<file path="config.mk">
export PLATFORM = asap7
export DESIGN_NAME = rv32i_csr_access_unit_flat
export DESIGN_NICKNAME = d
export VERILOG_FILES = /design/src/rtl/rv32i_csr_access_unit_if.sv /design/src/rtl/rv32i_csr_access_unit.sv /design/src/flat_wrapper.sv
export SDC_FILE = /design/constraint.sdc
export NUM_CORES = 1
export LEC_CHECK = 0
export ABC_AREA = 0
export CAP_MARGIN = 25
export CORE_MARGIN = 1
export CORE_UTILIZATION = 55
export CORNER = WC
export CTS_CLUSTER_SIZE = 40
export DETAILED_ROUTE_END_ITERATION = 10
export DONT_BUFFER_PORTS = 1
export PLACE_DENSITY = 0.73
export SETUP_SLACK_MARGIN = 10.0
export SLEW_MARGIN = 15
export SYNTH_ARGS = -nofsm -noshare
export SYNTH_HDL_FRONTEND = slang
export SYNTH_SLANG_ARGS = --single-unit
</file>
<file path="constraint.sdc">
# times in ps, capacitances in fF
create_clock -name clk -period 620 [get_ports clk]
set_input_delay 124 -clock clk [delete_from_list [all_inputs] [get_ports clk]]
set_output_delay 124 -clock clk [all_outputs]
set_load 1 [all_outputs]
</file>
<file path="src/rtl/rv32i_csr_access_unit_if.sv">
// Request/response and CSR-file port bundle for the Zicsr access unit.
// master: execute stage plus CSR file (environment); slave: the access unit.
interface rv32i_csr_access_unit_if #(
  parameter int unsigned DATA_W = 32,
  parameter int unsigned ADDR_W = 12
);
  logic              req_valid;
  logic              req_ready;
  logic [2:0]        req_funct3;
  logic [ADDR_W-1:0] req_csr_addr;
  logic [DATA_W-1:0] req_rs1_data;
  logic [4:0]        req_zimm;
  logic              req_rs1_is_x0;
  logic              req_rd_is_x0;

  logic              rsp_valid;
  logic              rsp_ready;
  logic [DATA_W-1:0] rsp_rdata;
  logic              rsp_err;

  logic              csr_re;
  logic [ADDR_W-1:0] csr_raddr;
  logic [DATA_W-1:0] csr_rdata;
  logic              csr_we;
  logic [ADDR_W-1:0] csr_waddr;
  logic [DATA_W-1:0] csr_wdata;

  modport master (
    output req_valid, req_funct3, req_csr_addr, req_rs1_data, req_zimm,
           req_rs1_is_x0, req_rd_is_x0, rsp_ready, csr_rdata,
    input  req_ready, rsp_valid, rsp_rdata, rsp_err,
           csr_re, csr_raddr, csr_we, csr_waddr, csr_wdata
  );

  modport slave (
    input  req_valid, req_funct3, req_csr_addr, req_rs1_data, req_zimm,
           req_rs1_is_x0, req_rd_is_x0, rsp_ready, csr_rdata,
    output req_ready, rsp_valid, rsp_rdata, rsp_err,
           csr_re, csr_raddr, csr_we, csr_waddr, csr_wdata
  );
endinterface

</file>
<file path="src/rtl/rv32i_csr_access_unit.sv">
// Zicsr requester: sequences read / modify / write-back of one CSR per
// request against a CSR file with 1-cycle registered read data.
module rv32i_csr_access_unit #(
  parameter int unsigned CSR_NUM = 4096,
  parameter int unsigned DATA_W  = 32,
  parameter int unsigned ADDR_W  = 12
) (
  input logic                      clk,
  input logic                      rst,
  rv32i_csr_access_unit_if.slave   bus
);

  typedef enum logic [2:0] {IDLE, READ, CAPTURE, WRITE, RESP} state_t;

  localparam logic [ADDR_W:0] CSR_LIMIT = CSR_NUM[ADDR_W:0];

  state_t            state, state_nx;
  logic [ADDR_W-1:0] addr_q;
  logic [1:0]        op_q;
  logic [DATA_W-1:0] src_q;
  logic [DATA_W-1:0] old_q;
  logic [DATA_W-1:0] new_q;
  logic              err_q;
  logic              we_q;

  logic [1:0]        op_in;
  logic              imm_in;
  logic [DATA_W-1:0] src_in;
  logic              is_rw_in;
  logic              wr_in;
  logic              rd_sup_in;
  logic              err_in;
  logic [DATA_W-1:0] mod_val;

  // Request decode, evaluated on the live request so IDLE can branch directly.
  always_comb begin
    op_in     = bus.req_funct3[1:0];
    imm_in    = bus.req_funct3[2];
    src_in    = imm_in ? {{(DATA_W-5){1'b0}}, bus.req_zimm} : bus.req_rs1_data;
    is_rw_in  = (op_in == 2'b01);
    wr_in     = is_rw_in || !(imm_in ? (bus.req_zimm == '0) : bus.req_rs1_is_x0);
    rd_sup_in = is_rw_in && bus.req_rd_is_x0;
    err_in    = (op_in == 2'b00)
             || ({1'b0, bus.req_csr_addr} >= CSR_LIMIT)
             || (wr_in && (bus.req_csr_addr[ADDR_W-1 -: 2] == 2'b11));
  end

  always_comb begin
    case (op_q)
      2'b01:   mod_val = src_q;
      2'b10:   mod_val = bus.csr_rdata | src_q;
      default: mod_val = bus.csr_rdata & ~src_q;
    endcase
  end

  always_ff @(posedge clk) begin
    if (rst) state <= IDLE;
    else     state <= state_nx;
  end

  always_comb begin
    state_nx = state;
    case (state)
      IDLE: if (bus.req_valid) begin
        if (err_in)         state_nx = RESP;
        else if (rd_sup_in) state_nx = WRITE;
        else                state_nx = READ;
      end
      READ:    state_nx = CAPTURE;
      CAPTURE: state_nx = we_q ? WRITE : RESP;
      WRITE:   state_nx = RESP;
      RESP:    if (bus.rsp_ready) state_nx = IDLE;
      default: state_nx = IDLE;
    endcase
  end

  always_ff @(posedge clk) begin
    if (rst) begin
      addr_q <= '0;
      op_q   <= '0;
      src_q  <= '0;
      old_q  <= '0;
      new_q  <= '0;
      err_q  <= 1'b0;
      we_q   <= 1'b0;
    end else begin
      case (state)
        IDLE: if (bus.req_valid) begin
          addr_q <= bus.req_csr_addr;
          op_q   <= op_in;
          src_q  <= src_in;
          new_q  <= src_in;
          old_q  <= '0;
          err_q  <= err_in;
          we_q   <= wr_in;
        end
        CAPTURE: begin
          old_q <= bus.csr_rdata;
          new_q <= mod_val;
        end
        default: ;
      endcase
    end
  end

  // Strobes are masked by rst so a reset landing mid-access issues nothing further.
  always_comb begin
    bus.req_ready = (state == IDLE) && !rst;
    bus.rsp_valid = (state == RESP) && !rst;
    bus.rsp_rdata = old_q;
    bus.rsp_err   = err_q;
    bus.csr_re    = (state == READ) && !rst;
    bus.csr_raddr = bus.csr_re ? addr_q : '0;
    bus.csr_we    = (state == WRITE) && !rst;
    bus.csr_waddr = bus.csr_we ? addr_q : '0;
    bus.csr_wdata = bus.csr_we ? new_q : '0;
  end

endmodule

</file>
<file path="src/flat_wrapper.sv">
// flat-port wrapper written by rule: the top's interface ports become plain ports
module rv32i_csr_access_unit_flat 
#(
  parameter int unsigned CSR_NUM = 4096,
  parameter int unsigned DATA_W  = 32,
  parameter int unsigned ADDR_W  = 12
)
  (clk, rst, bus_req_valid, bus_req_funct3, bus_req_csr_addr, bus_req_rs1_data, bus_req_zimm, bus_req_rs1_is_x0, bus_req_rd_is_x0, bus_rsp_ready, bus_csr_rdata, bus_req_ready, bus_rsp_valid, bus_rsp_rdata, bus_rsp_err, bus_csr_re, bus_csr_raddr, bus_csr_we, bus_csr_waddr, bus_csr_wdata);
  rv32i_csr_access_unit_if #(.DATA_W(DATA_W), .ADDR_W(ADDR_W)) bus_i ();
  input logic clk;
  input logic rst;
  input wire logic [$bits(bus_i.req_valid)-1:0] bus_req_valid;
  input wire logic [$bits(bus_i.req_funct3)-1:0] bus_req_funct3;
  input wire logic [$bits(bus_i.req_csr_addr)-1:0] bus_req_csr_addr;
  input wire logic [$bits(bus_i.req_rs1_data)-1:0] bus_req_rs1_data;
  input wire logic [$bits(bus_i.req_zimm)-1:0] bus_req_zimm;
  input wire logic [$bits(bus_i.req_rs1_is_x0)-1:0] bus_req_rs1_is_x0;
  input wire logic [$bits(bus_i.req_rd_is_x0)-1:0] bus_req_rd_is_x0;
  input wire logic [$bits(bus_i.rsp_ready)-1:0] bus_rsp_ready;
  input wire logic [$bits(bus_i.csr_rdata)-1:0] bus_csr_rdata;
  output wire logic [$bits(bus_i.req_ready)-1:0] bus_req_ready;
  output wire logic [$bits(bus_i.rsp_valid)-1:0] bus_rsp_valid;
  output wire logic [$bits(bus_i.rsp_rdata)-1:0] bus_rsp_rdata;
  output wire logic [$bits(bus_i.rsp_err)-1:0] bus_rsp_err;
  output wire logic [$bits(bus_i.csr_re)-1:0] bus_csr_re;
  output wire logic [$bits(bus_i.csr_raddr)-1:0] bus_csr_raddr;
  output wire logic [$bits(bus_i.csr_we)-1:0] bus_csr_we;
  output wire logic [$bits(bus_i.csr_waddr)-1:0] bus_csr_waddr;
  output wire logic [$bits(bus_i.csr_wdata)-1:0] bus_csr_wdata;
  assign bus_i.req_valid = bus_req_valid;
  assign bus_i.req_funct3 = bus_req_funct3;
  assign bus_i.req_csr_addr = bus_req_csr_addr;
  assign bus_i.req_rs1_data = bus_req_rs1_data;
  assign bus_i.req_zimm = bus_req_zimm;
  assign bus_i.req_rs1_is_x0 = bus_req_rs1_is_x0;
  assign bus_i.req_rd_is_x0 = bus_req_rd_is_x0;
  assign bus_i.rsp_ready = bus_rsp_ready;
  assign bus_i.csr_rdata = bus_csr_rdata;
  assign bus_req_ready = bus_i.req_ready;
  assign bus_rsp_valid = bus_i.rsp_valid;
  assign bus_rsp_rdata = bus_i.rsp_rdata;
  assign bus_rsp_err = bus_i.rsp_err;
  assign bus_csr_re = bus_i.csr_re;
  assign bus_csr_raddr = bus_i.csr_raddr;
  assign bus_csr_we = bus_i.csr_we;
  assign bus_csr_waddr = bus_i.csr_waddr;
  assign bus_csr_wdata = bus_i.csr_wdata;
  rv32i_csr_access_unit #(.CSR_NUM(CSR_NUM), .DATA_W(DATA_W), .ADDR_W(ADDR_W)) u_core (.clk(clk), .rst(rst), .bus(bus_i));
endmodule
</file>
-- Yosys cells after proc, flatten, opt, wreduce, memory -nomap -nowiden
Index checks and enable logic that the tools add are counted.
- bits of input ports: 90
- register bits: 115
- bitwise logic cells: 3
- reductions and logical operators: 17
- eq/ne operators: 10
- mux-type cells: 16
- operators by type and width (operator ; count):
    one-hot mux 32 bit (2 select lines) ; 3
    2-to-1 mux 32 bit ; 4
    bitwise AND 32 bit ; 1
    inverter 32 bit ; 1
    bitwise OR 32 bit ; 1
    2-to-1 mux 12 bit ; 2
    one-hot mux 3 bit (5 select lines) ; 1
    2-to-1 mux 3 bit ; 4
    equality test 3 x 2 -> 1 bit, second input constant ; 2
    logical AND 1 bit ; 6
    AND reduction 2 bit ; 3
    logical NOT 5 bit ; 1
    equality test 2 x 1 -> 1 bit, second input constant ; 2
    equality test 2 bit, second input constant ; 2
    != test 2 bit, second input constant ; 2
    equality test 3 x 1 -> 1 bit, second input constant ; 1
    equality test 3 bit, second input constant ; 1
    logical NOT 3 bit ; 1
    logical NOT 1 bit ; 2
    logical NOT 2 bit ; 1
    logical OR 1 bit ; 2
    2-to-1 mux 2 bit ; 1
    nonzero test 2 bit ; 1
    2-to-1 mux 1 bit ; 1

-- Logic depth before layout (Yosys ltp)
Gate-level depths: netlist (run 1).
- word-level depth: 9
- depth in mapped cells: 8
- gate-level depth less buffers: 5

-- Worst setup path after synthesis (run 1)
No wires, ideal clock.
- path type: input port to output port
- start point: input port rst
- end point: output port bus_csr_waddr[0]
- slack: 146.9 ps
- cell stages on the path: 5
- arrival: 349.1 ps
- required time: 496.0 ps
- cell sequence: BUFx2 OR4x1 BUFx2 BUFx2 NOR2x1
- cells in the longest elaborated chain, start to end: 3
- ends and longest elaborated chain (what ; line ; text):
    from (decl) ; flat_wrapper.sv:11 ; input logic rst;
    logical NOT 1 bit ; rv32i_csr_access_unit.sv:114 ; bus.csr_we = (state == WRITE) && !rst;
    logical AND 1 bit ; rv32i_csr_access_unit.sv:114 ;
    2-to-1 mux 12 bit ; rv32i_csr_access_unit.sv:115 ; bus.csr_waddr = bus.csr_we ? addr_q : '0;
    to (decl) ; flat_wrapper.sv:28 ; output wire logic [$bits(bus_i.csr_waddr)-1:0] bus_csr_waddr;
No other way between the ends.

-- Final worst setup path (run 1)
- start point: register u_core.state[2]
- end point: output port bus_csr_wdata[4]
- cells in the longest elaborated chain, start to end: 3
- ends and longest elaborated chain (what ; line ; text):
    from (decl) ; rv32i_csr_access_unit.sv:17 ; state_t state, state_nx;
    from (signal assigned) ; rv32i_csr_access_unit.sv:58 ; else state <= state_nx;
    equality test 3 x 2 -> 1 bit ; rv32i_csr_access_unit.sv:114 ;
    logical AND 1 bit ; rv32i_csr_access_unit.sv:114 ;
    2-to-1 mux 32 bit ; rv32i_csr_access_unit.sv:116 ; bus.csr_wdata = bus.csr_we ? new_q : '0;
    to (decl) ; flat_wrapper.sv:29 ; output wire logic [$bits(bus_i.csr_wdata)-1:0] bus_csr_wdata;
No other way between the ends.

==> key figures, run 1 <==
Run status
  • Status: finished, final reports clean

STA
  • Final setup fails: 0
  • Setup TNS Final: 0 ps
  • Worst-Margin Slew: 222.8 ps
  • Final Hold Vio Count: 0
  • Final Critical Period: 582.1 ps
  • Crit share post-route: 93.89%
  • RSZ-0062 raised after global routing: false
  • Max Slew Vio Count: 0
  • Fmax: 1718 MHz
  • Slew HR: 30.39%
  • Clock Skew: 7.158 ps

Floorplanning
  • Initial Utilization: 56.35%
  • Site row count: 49
  • Die X: 15.50 µm
  • Die area: 240.3 µm²
  • Core area: 177.9 µm²
  • Chip height: 15.50 µm
  • # IOs: 183

Clocking
  • CTS sink cnt: 115
  • Maximum clock insertion buffer count: 2
  • Clock-pin slew on the worst setup and hold paths: 20 ps
  • Max H-tree Level: 4
  • Clock Latency Late Sink: 121 ps
  • Clock root cell: BUFx4
  • Total CTS buffers: 17
  • CTS tree: built

Synth
  • Post-Syn Area per Cell: 0.1219 µm²
  • Syn. warnings: 1
  • Ys flop type: DFFHQNx1
  • Mapped cell area: 100.2 µm²
  • Yosys cell types: 32
  • Top cell type's share of synthesized area: 33.45%
  • Leading area contributor after synthesis: DFFHQNx1
  • Synthesized instance count: 822
  • Register area share after synthesis: 33.45%
  • Synth top area cells: DFFHQNx1 33%, NAND2x1 7.8%, AO221x1 7.6%
  • Post-synth ARST share: 0%
  • Mapped Nets: 912
  • Flops & latches, synth: 115

Worst setup path
  • Critical Path AT: 458 ps
  • Crit end category: output port
  • Data required, critical path: 496 ps
  • CP Class: reg -> out
  • Critical Path Source Type: register
  • Worst-path fanout max: 37

Placement
  • Placed Area: 94.68 µm²
  • Port bufs: 0
  • Post-DP HPWL: 1440 µm
  • Gpl congestion: 0.5754

Drt
  • Routed wire length: 2107 µm
  • Vias per cell: 7.870
  • DRC violations left: 0
  • ANT nets after route: 0
  • Via count: 6682
  • DRT Pass-1 Iters: 5
  • Wire length per cell: 2.482 µm
  • Drt initial violations: 223

Global routing
  • Largest net degree at the start of global routing: 58
  • First-pass GRT wire length: 3225 µm
  • M4 Use GR: 5.179%
  • GRT M3 Usage: 20.69%
  • GRT overflow: 0
  • Gr busiest metal: M2
  • Global Route Usage Sum: 10.46%
  • Vias in the first global route: 6364
  • M2 GRT Util: 21.47%

Final layout
  • Commonest non-fill, non-tap cells in the layout: 111 x DFFHQNx1, 104 x INVx1, 89 x NAND2x1, 85 x NOR2x1, 55 x OA211x2
  • Inserted Diodes: 0
  • Share of cells above drive strength 1: 29.03%
  • Nets: 830
  • Synth-to-layout area growth: 0.6694%
  • Post-route cell area: 100.9 µm²
  • Commonest non-fill, non-tap cell in the layout: DFFHQNx1

Pwr
  • Pwr dens: 6612 nW/µm²
  • Leak: 1.138 µW
  • Peak supply drop: 2.275 mV

Flow run
  • Max Cap Viol: 0

Min path
  • Hold crit path type: in -> reg
-- cells by family (layout without fill, tap and decap cells) --
family / after synthesis / in the layout / share of synthesized area [%]
flops: 115 / 115 / 33.45
xor+xnor: 32 / 32 / 5.120
buf+inv: 223 / 152 / 14.21
compound gates: 198 / 198 / 24.57
simple gates: 254 / 254 / 22.65
-- area by class of cell --
| cell class | count | area [µm²] |
|---|---|---|
| clock buffers | 27 | 5.613 |
| inverters | 106 | 4.680 |
| fillers | 907 | 76.98 |
| well taps | 98 | 2.858 |
| clock inverters | 3 | 0.2479 |
| flip-flops and latches | 115 | 33.59 |
| multi-input cells | 484 | 52.49 |
| repair buffers | 16 | 1.429 |
-- stage by stage --
step | cells | utilization, % | total power (µW) | hold slack (ps) | setup WS, ps
global placement | 816 | 53.23 | 444.7 | 90.95 | 142.5
detailed placement | 816 | 53.23 | 448.3 | 91.70 | 134.8
floorplan | 822 | - | 457.9 | 87.07 | 146.9
global route | 849 | 56.72 | 686.9 | 8.535 | 22.93
CTS | 848 | 56.65 | 667.6 | 10.15 | 20.78
finish | 849 | 56.72 | 667.2 | 13.32 | 37.88
-- critical path, stage by stage, from the launching register on --
cell and delay, ps:
DFFHQNx2 118, INVx1 41, OR4x1 36, BUFx5 83
NOR2x1 45
-- repair_timing --
item / in CTS / in global routing
setup buffers: 0 / 1
gates cloned: 0 / 0
hold buffers: 2 / 0
pin swaps: 0 / 0
endpoints found under the setup margin: 13 / 20
hold endpoints to repair: 26 / 0
-- cell usage after synthesis (2+ instances only) --
master      n
AO221x1    52
BUFx12f     2
XOR2x2     31
OA21x2      7
AO22x1     32
BUFx6f      4
NAND2x1    89
AOI21x1    29
AND2x2     38
OR4x1       3
AND3x1      3
NOR2x1     85
AO32x1      6
BUFx3      19
BUFx2      89
INVx1     106
BUFx4f      3
OA211x2    55
DFFHQNx1  115
AO21x1     15
OR2x2      28
-- path summary, 6_finish.rpt --
kind                   startpoint                       end  slack, ps  cells after the start
setup / recovery  u_core.state[2]          bus_csr_wdata[4]         38                      4
hold / removal                rst        u_core.bus.rsp_err         13                      2
setup reg to reg  u_core.state[0]  u_core.bus.rsp_rdata[15]        156                      5
hold reg to reg       u_core.we_q               u_core.we_q         94                      1
-- power breakdown --
group | leakage [µW] | switching [µW] | internal (µW)
logic | 0.706 | 90.0 | 98.3
registers | 0.311 | 31.6 | 225
clock network | 0.120 | 71.9 | 149
total | 1.14 | 194 | 473
-- metal layers --
| metal | part of all wire, % | routed length, µm |
|---|---|---|
| M4 | 13 | 264 |
| M7 | 0 | 0 |
| M6 | 0 | 0 |
| M3 | 47 | 983 |
| M2 | 35 | 743 |
| M5 | 5.5 | 115 |
-- flip-flops by register name, summed over array words and instances (netlist names) --
signal,flops
u_core.addr_q,12
u_core.bus.rsp_rdata,32
u_core.new_q,32
u_core.src_q,32
u_core.bus.rsp_err,1
u_core.op_q,2
u_core.we_q,1
u_core.state,3
No activity file was read; power rests on OpenSTA's default activity.
==> run 2, diff against run 1 <==
- CELL_PAD_IN_SITES_DETAIL_PLACEMENT: default -> 0
- CELL_PAD_IN_SITES_GLOBAL_PLACEMENT: default -> 2
- CORE_UTILIZATION: 55 -> 43
- CTS_CLUSTER_SIZE: 40 -> default
- PLACE_DENSITY: 0.73 -> 0.88
==> run 2 against run 1 <==
  * First-iteration DRC count fell by 9.0%
  * Sequential cell count did not move
  * Cell count rose by 2.1%
  * Critical path depth did not move
  * Non-clock buffer count rose by 2
  * Maximum frequency rose by 0.62%
  * Hold slack got worse by 2.6 ps
  * Via count fell by 0.63%
  * Clock power rose by 13%
  * Sequential share of layout area fell by 0.43 points
  * Sequential power barely moved
==> key figures, run 2 (same netlist as run 1, synthesis figures left out) <==
Drt
  • Vias per cell: 7.659 (was 7.870)
  • M4 WL: 229 µm (was 264 µm)
  • M2 WL: 832 µm (was 743 µm)
  • Via count: 6640 (was 6682)
  • Wire length per cell: 2.595 µm (was 2.482 µm)
  • DRC violations left: 0 (unchanged)
  • DRT Pass-1 Iters: 4 (was 5)
  • ANT nets after route: 0 (unchanged)
  • Drt initial violations: 203 (was 223)
  • Routed wire length: 2250 µm (was 2107 µm)
  • Routed wl M3: 1065 µm (was 983 µm)

Global routing
  • Largest net degree at the start of global routing: 54 (was 58)
  • Global Route Usage Sum: 8.983% (was 10.46%)
  • First-pass GRT wire length: 3399 µm (was 3225 µm)
  • GRT overflow: 0 (unchanged)
  • Vias in the first global route: 6449 (was 6364)

STA
  • Fin worst setup slack: 41.48 ps (was 37.88 ps)
  • Slew HR: 34.08% (was 30.39%)
  • Fmax: 1729 MHz (was 1718 MHz)
  • RSZ-0062 raised after global routing: false (unchanged)
  • Crit share post-route: 93.31% (was 93.89%)
  • Final Critical Period: 578.5 ps (was 582.1 ps)
  • Setup TNS Final: 0 ps (unchanged)
  • Final Hold Vio Count: 0 (unchanged)
  • Final setup fails: 0 (unchanged)
  • Worst-Margin Slew: 210.9 ps (was 222.8 ps)
  • Clock Skew: 7.275 ps (was 7.158 ps)
  • Max Slew Vio Count: 0 (unchanged)

Worst setup path
  • Critical Path AT: 455 ps (was 458 ps)
  • Worst Path Buf+Inv: 2 (unchanged)
  • Slowest-stage cell, CP: DFFHQNx2 (unchanged)
  • Data required, critical path: 496 ps (about the same)
  • CP Class: reg -> out (unchanged)
  • Critical path, cell by cell: INVx1 > OR4x1 > BUFx3 > NOR2x1 (was INVx1 > OR4x1 > BUFx5 > NOR2x1)
  • Cell family with most CP delay: buffers and inverters (unchanged)
  • Crit-path max cell delay: 120 ps (was 118 ps)
  • Crit end category: output port (unchanged)
  • Critical Path Source Type: register (unchanged)
  • Worst-path fanout max: 24 (was 37)

Final layout
  • Synth-to-layout area growth: 1.993% (was 0.6694%)
  • Post-route cell area: 102.2 µm² (was 100.9 µm²)
  • Share of cells above drive strength 1: 29.40% (was 29.03%)
  • Final Core Density: 44.40% (was 56.72%)
  • Nets: 832 (was 830)
  • Commonest non-fill, non-tap cell in the layout: DFFHQNx1 (unchanged)
  • Commonest non-fill, non-tap cells in the layout: 111 x DFFHQNx1, 104 x INVx1, 89 x NAND2x1, 85 x NOR2x1, 55 x OA211x2 (unchanged)
  • Inserted Diodes: 0 (unchanged)

Clocking
  • Total CTS buffers: 17 (unchanged)
  • Clock-pin slew on the worst setup and hold paths: 23 ps (was 20 ps)
  • Maximum clock insertion buffer count: 2 (unchanged)
  • CTS sink cnt: 115 (unchanged)
  • Clock root cell: BUFx4 (unchanged)
  • CTS tree: built (unchanged)
  • Clock Latency Late Sink: 122 ps (was 121 ps)
  • Max H-tree Level: 4 (unchanged)

Placement
  • Gpl congestion: 0.5721 (was 0.5754)
  • Worst slack, placed: 129.7 ps (was 134.8 ps)
  • Port bufs: 0 (unchanged)
  • Post-DP HPWL: 1514 µm (was 1440 µm)
  • Placed Area: 95.08 µm² (was 94.68 µm²)

Floorplanning
  • Initial Utilization: 43.53% (was 56.35%)
  • Die X: 17.27 µm (was 15.50 µm)
  • Chip height: 17.27 µm (was 15.50 µm)
  • Die area: 298.1 µm² (was 240.3 µm²)
  • Site row count: 56 (was 49)
  • # IOs: 183 (unchanged)
  • Core area: 230.2 µm² (was 177.9 µm²)

Min path
  • Hold crit path type: in -> reg (unchanged)

Run status
  • Status: finished, final reports clean (unchanged)

Flow run
  • Max Cap Viol: 0 (unchanged)

Pwr
  • Leak: 1.157 µW (was 1.138 µW)
  • Peak supply drop: 2.729 mV (was 2.275 mV)
  • Pwr dens: 6820 nW/µm² (was 6612 nW/µm²)
  • Power, Total: 697.3 µW (was 667.2 µW)
==> run 2: layer usage <==
layer / vias up / GRT usage [%] / part of all wire (%)
M3: 425 / 18.21 / 47
M2: 3584 / 18.51 / 37
M5: 2 / 3.153 / 5.4
M4: 115 / 4.050 / 10
M6: 0 / 0 / 0
M7: - / 0 / 0
M1: 2514 / - / -
==> run 2: path summary, 6_finish.rpt <==
path              startpoint                       to  slack [ps]  cells after the start
max          u_core.state[2]        bus_csr_wdata[18]          41                      4
min                      rst       u_core.bus.rsp_err          11                      2
max reg2reg  u_core.state[0]  u_core.bus.rsp_rdata[4]         148                      5
min reg2reg      u_core.we_q              u_core.we_q          93                      1
==> run 2: worst reg2reg max path: cells and delay by family (launching register included) <==
kind                   cells  stage delay, ps
buffers and inverters      1              80
DFF                        1             122
and+or+nand+nor            2              78
AOI/OAI and AO/OA          2             169
==> run 2: per-stage QoR <==
step / hold WS, ps / instances
final: 10.68 / 867
after global routing: 5.885 / 867
after CTS: 7.654 / 867
after detailed placement: 91.71 / 830
after global placement: 91.05 / 830
after floorplan: 87.07 / 822
==> run 2: area by class of cell <==
type	count	area, µm²
Fill cell	1146	128.0
Multi-Input combinational cell	484	52.49
Sequential cell	115	33.59
Clock buffer	26	6.197
Inverter	106	4.680
Tap cell	112	3.266
Timing Repair Buffer	18	1.545
Clock inverter	6	0.4666
==> run 2: power breakdown <==
part / total [µW] / switching (µW) / internal, µW
Combinational: 192 / 91.8 / 99.0
Clock: 249 / 78.4 / 170
Sequential: 257 / 31.4 / 225
==> run 2: what timing repair did <==
item / 4_1_cts / 5_1_grt
endpoints found under the setup margin: 42 / 14
setup buffers: 4 / 0
hold endpoints to repair: 28 / 0
hold buffers: 1 / 0
==> run 3, diff against run 2 <==
--- a/config.mk
+++ b/config.mk
@@ -17,2 +17,3 @@
 export PLACE_DENSITY = 0.88
+export REMOVE_ABC_BUFFERS = 1
 export SETUP_SLACK_MARGIN = 10.0
--- a/constraint.sdc
+++ b/constraint.sdc
@@ -4,2 +4,2 @@
 set_output_delay 124 -clock clk [all_outputs]
-set_load 1 [all_outputs]
+set_load 2 [all_outputs]
==> run 3 against run 2 <==
  * Critical path depth is 1 lower
  * Total power is 2.2% lower
  * Clock skew is 0.13 ps higher
  * Combinational power up 4%
  * Hold slack gained 6.8 ps
  * Count of clock-buffer cells in the layout decreased by 1
  * Largest power group unchanged
  * Core utilization is 0.10 points lower
==> key figures, run 3 (same netlist as run 1, synthesis figures left out) <==
STA
  • Clock Skew: 7.400 ps (was 7.275 ps)
  • Max Slew Vio Count: 0 (unchanged)
  • Fin worst setup slack: 31.28 ps (was 41.48 ps)
  • Final Hold Vio Count: 0 (unchanged)
  • Final setup fails: 0 (unchanged)
  • Final Critical Period: 588.7 ps (was 578.5 ps)
  • Worst-Margin Slew: 236.1 ps (was 210.9 ps)
  • Fmax: 1699 MHz (was 1729 MHz)
  • Crit share post-route: 94.95% (was 93.31%)
  • RSZ-0062 raised after global routing: false (unchanged)
  • Setup TNS Final: 0 ps (unchanged)
  • Slew HR: 26.20% (was 34.08%)

Final layout
  • Commonest non-fill, non-tap cells in the layout: 112 x DFFHQNx1, 104 x INVx1, 89 x NAND2x1, 85 x NOR2x1, 55 x OA211x2 (was 111 x DFFHQNx1, 104 x INVx1, 89 x NAND2x1, 85 x NOR2x1, 55 x OA211x2)
  • Fin cells: 870 (was 867)
  • Commonest non-fill, non-tap cell in the layout: DFFHQNx1 (unchanged)
  • Inserted Diodes: 0 (unchanged)
  • Post-route cell area: 102.0 µm² (was 102.2 µm²)
  • Synth-to-layout area growth: 1.761% (was 1.993%)
  • # fillers: 1129 (was 1146)
  • Share of cells above drive strength 1: 29.55% (was 29.40%)
  • Nets: 835 (was 832)

Pwr
  • Clock power frac: 33.4% (was 35.7%)
  • Internal power: 474.4 µW (was 494.5 µW)
  • Switch share: 30.29% (was 28.92%)
  • Net switching power: 206.7 µW (was 201.6 µW)
  • Peak supply drop: 2.191 mV (was 2.729 mV)
  • Pwr dens: 6689 nW/µm² (was 6820 nW/µm²)
  • Sequential power share: 37.3% (was 36.8%)
  • Leak: 1.150 µW (was 1.157 µW)
  • Combinational power share: 29.4% (was 27.5%)

Global routing
  • Global Route Usage Sum: 9.212% (was 8.983%)
  • Vias in the first global route: 6241 (was 6449)
  • First-pass GRT wire length: 3441 µm (was 3399 µm)
  • GRT overflow: 0 (unchanged)
  • Largest net degree at the start of global routing: 62 (was 54)

Clocking
  • Max H-tree Level: 4 (unchanged)
  • Maximum clock insertion buffer count: 2 (unchanged)
  • CTS tree: built (unchanged)
  • Clock Latency Late Sink: 122 ps (about the same)
  • Total CTS buffers: 17 (unchanged)
  • CTS sink cnt: 115 (unchanged)
  • Clock-pin slew on the worst setup and hold paths: 22 ps (was 23 ps)
  • Clock root cell: BUFx4 (unchanged)

Floorplanning
  • # IOs: 183 (unchanged)
  • Initial Utilization: 43.53% (unchanged)
  • Chip height: 17.27 µm (unchanged)
  • Site row count: 56 (unchanged)
  • Die area: 298.1 µm² (unchanged)
  • Die X: 17.27 µm (unchanged)
  • Core area: 230.2 µm² (unchanged)

Worst setup path
  • R2r setup slk: 150 ps (was 148 ps)
  • Worst-path fanout max: 29 (was 24)
  • Critical Path AT: 465 ps (was 455 ps)
  • Data required, critical path: 496 ps (about the same)
  • R2r worst-path depth: 5 (unchanged)
  • Crit end category: output port (unchanged)
  • RR Startpoint: u_core.state[1] (was u_core.state[0])
  • Reg-to-reg endpoint: u_core.bus.rsp_rdata[24] (was u_core.bus.rsp_rdata[4])
  • Worst Setup SP: u_core.state[0] (was u_core.state[2])
  • CP Class: reg -> out (unchanged)
  • Critical Path Sink: bus_csr_wdata[13] (was bus_csr_wdata[18])
  • Critical Path Source Type: register (unchanged)

Flow run
  • Max Cap Viol: 0 (unchanged)

Drt
  • Drt initial violations: 295 (was 203)
  • Wire length per cell: 2.693 µm (was 2.595 µm)
  • Vias per cell: 7.801 (was 7.659)
  • Via count: 6787 (was 6640)
  • DRC violations left: 0 (unchanged)
  • ANT nets after route: 0 (unchanged)
  • Routed wire length: 2343 µm (was 2250 µm)
  • DRT Pass-1 Iters: 4 (unchanged)

Run status
  • Status: finished, final reports clean (unchanged)

Placement
  • Inst Count DP: 831 (was 830)
  • Gpl congestion: 0.5693 (was 0.5721)
  • Post-DP HPWL: 1473 µm (was 1514 µm)
  • Placed Area: 95.31 µm² (was 95.08 µm²)
  • Worst slack, placed: 111.1 ps (was 129.7 ps)
  • Port bufs: 0 (unchanged)

Min path
  • Hold crit path type: in -> reg (unchanged)
## run 3: routing by layer
metal | part of all wire (%) | vias up | track usage (%) | wire, µm
M7 | 0 | - | 0 | 0
M6 | 0 | 0 | 0 | 0
M1 | - | 2520 | - | -
M4 | 13 | 103 | 4.050 | 298
M3 | 43 | 533 | 16.53 | 998
M5 | 5.0 | 2 | 3.463 | 118
M2 | 40 | 3629 | 21.46 | 927
## run 3: power by group through the flow
stage	clock (µW)	sequential (µW)	combinational, µW
global placement	0	261	191
floorplan	0	262	166
CTS	230	255	199
global route	237	256	211
detailed placement	0	262	194
finish	228	254	200
## run 3: final cells by class
class | instances | area, µm² | share of cell area, %
clock inverters | 7 | 0.5978 | 0.5860
repair buffers | 21 | 1.954 | 1.915
clock buffers | 25 | 5.438 | 5.332
multi-input cells | 484 | 52.49 | 51.46
inverters | 106 | 4.680 | 4.588
well taps | 112 | 3.266 | 3.202
flip-flops and latches | 115 | 33.58 | 32.92
## run 3: timing repair
action,CTS,global route
pin swaps,0,0
setup endpoints to repair,58,38
hold buffers,2,0
setup buffers,2,3
hold endpoints to repair,27,0
## run 3: critical path, stage by stage, from the launching register on
cell and delay [ps]:
DFFHQNx1 122, OR4x1 74, BUFx4 82, NOR2x1 46
## run 3: how the worst min path moves through the flow
stage,startpoint,to,slack (ps),depth (start not counted)
after floorplan,u_core.we_q,u_core.we_q,86,1
after detailed placement,u_core.we_q,u_core.we_q,93,1
after global placement,u_core.we_q,u_core.we_q,92,1
final,rst,u_core.bus.rsp_err,17,2
after CTS,rst,u_core.bus.rsp_err,12,2
after global routing,rst,u_core.bus.rsp_err,12,2
## run 3: metrics by stage
stage | hold slack (ps) | total power [µW] | utilization, %
global route | 11.84 | 703.6 | 44.30
detailed placement | 93.05 | 455.9 | 41.39
finish | 17.43 | 682.3 | 44.30
floorplan | 86.38 | 428.3 | -
CTS | 12.05 | 684.2 | 44.21
global placement | 92.25 | 452.3 | 41.39
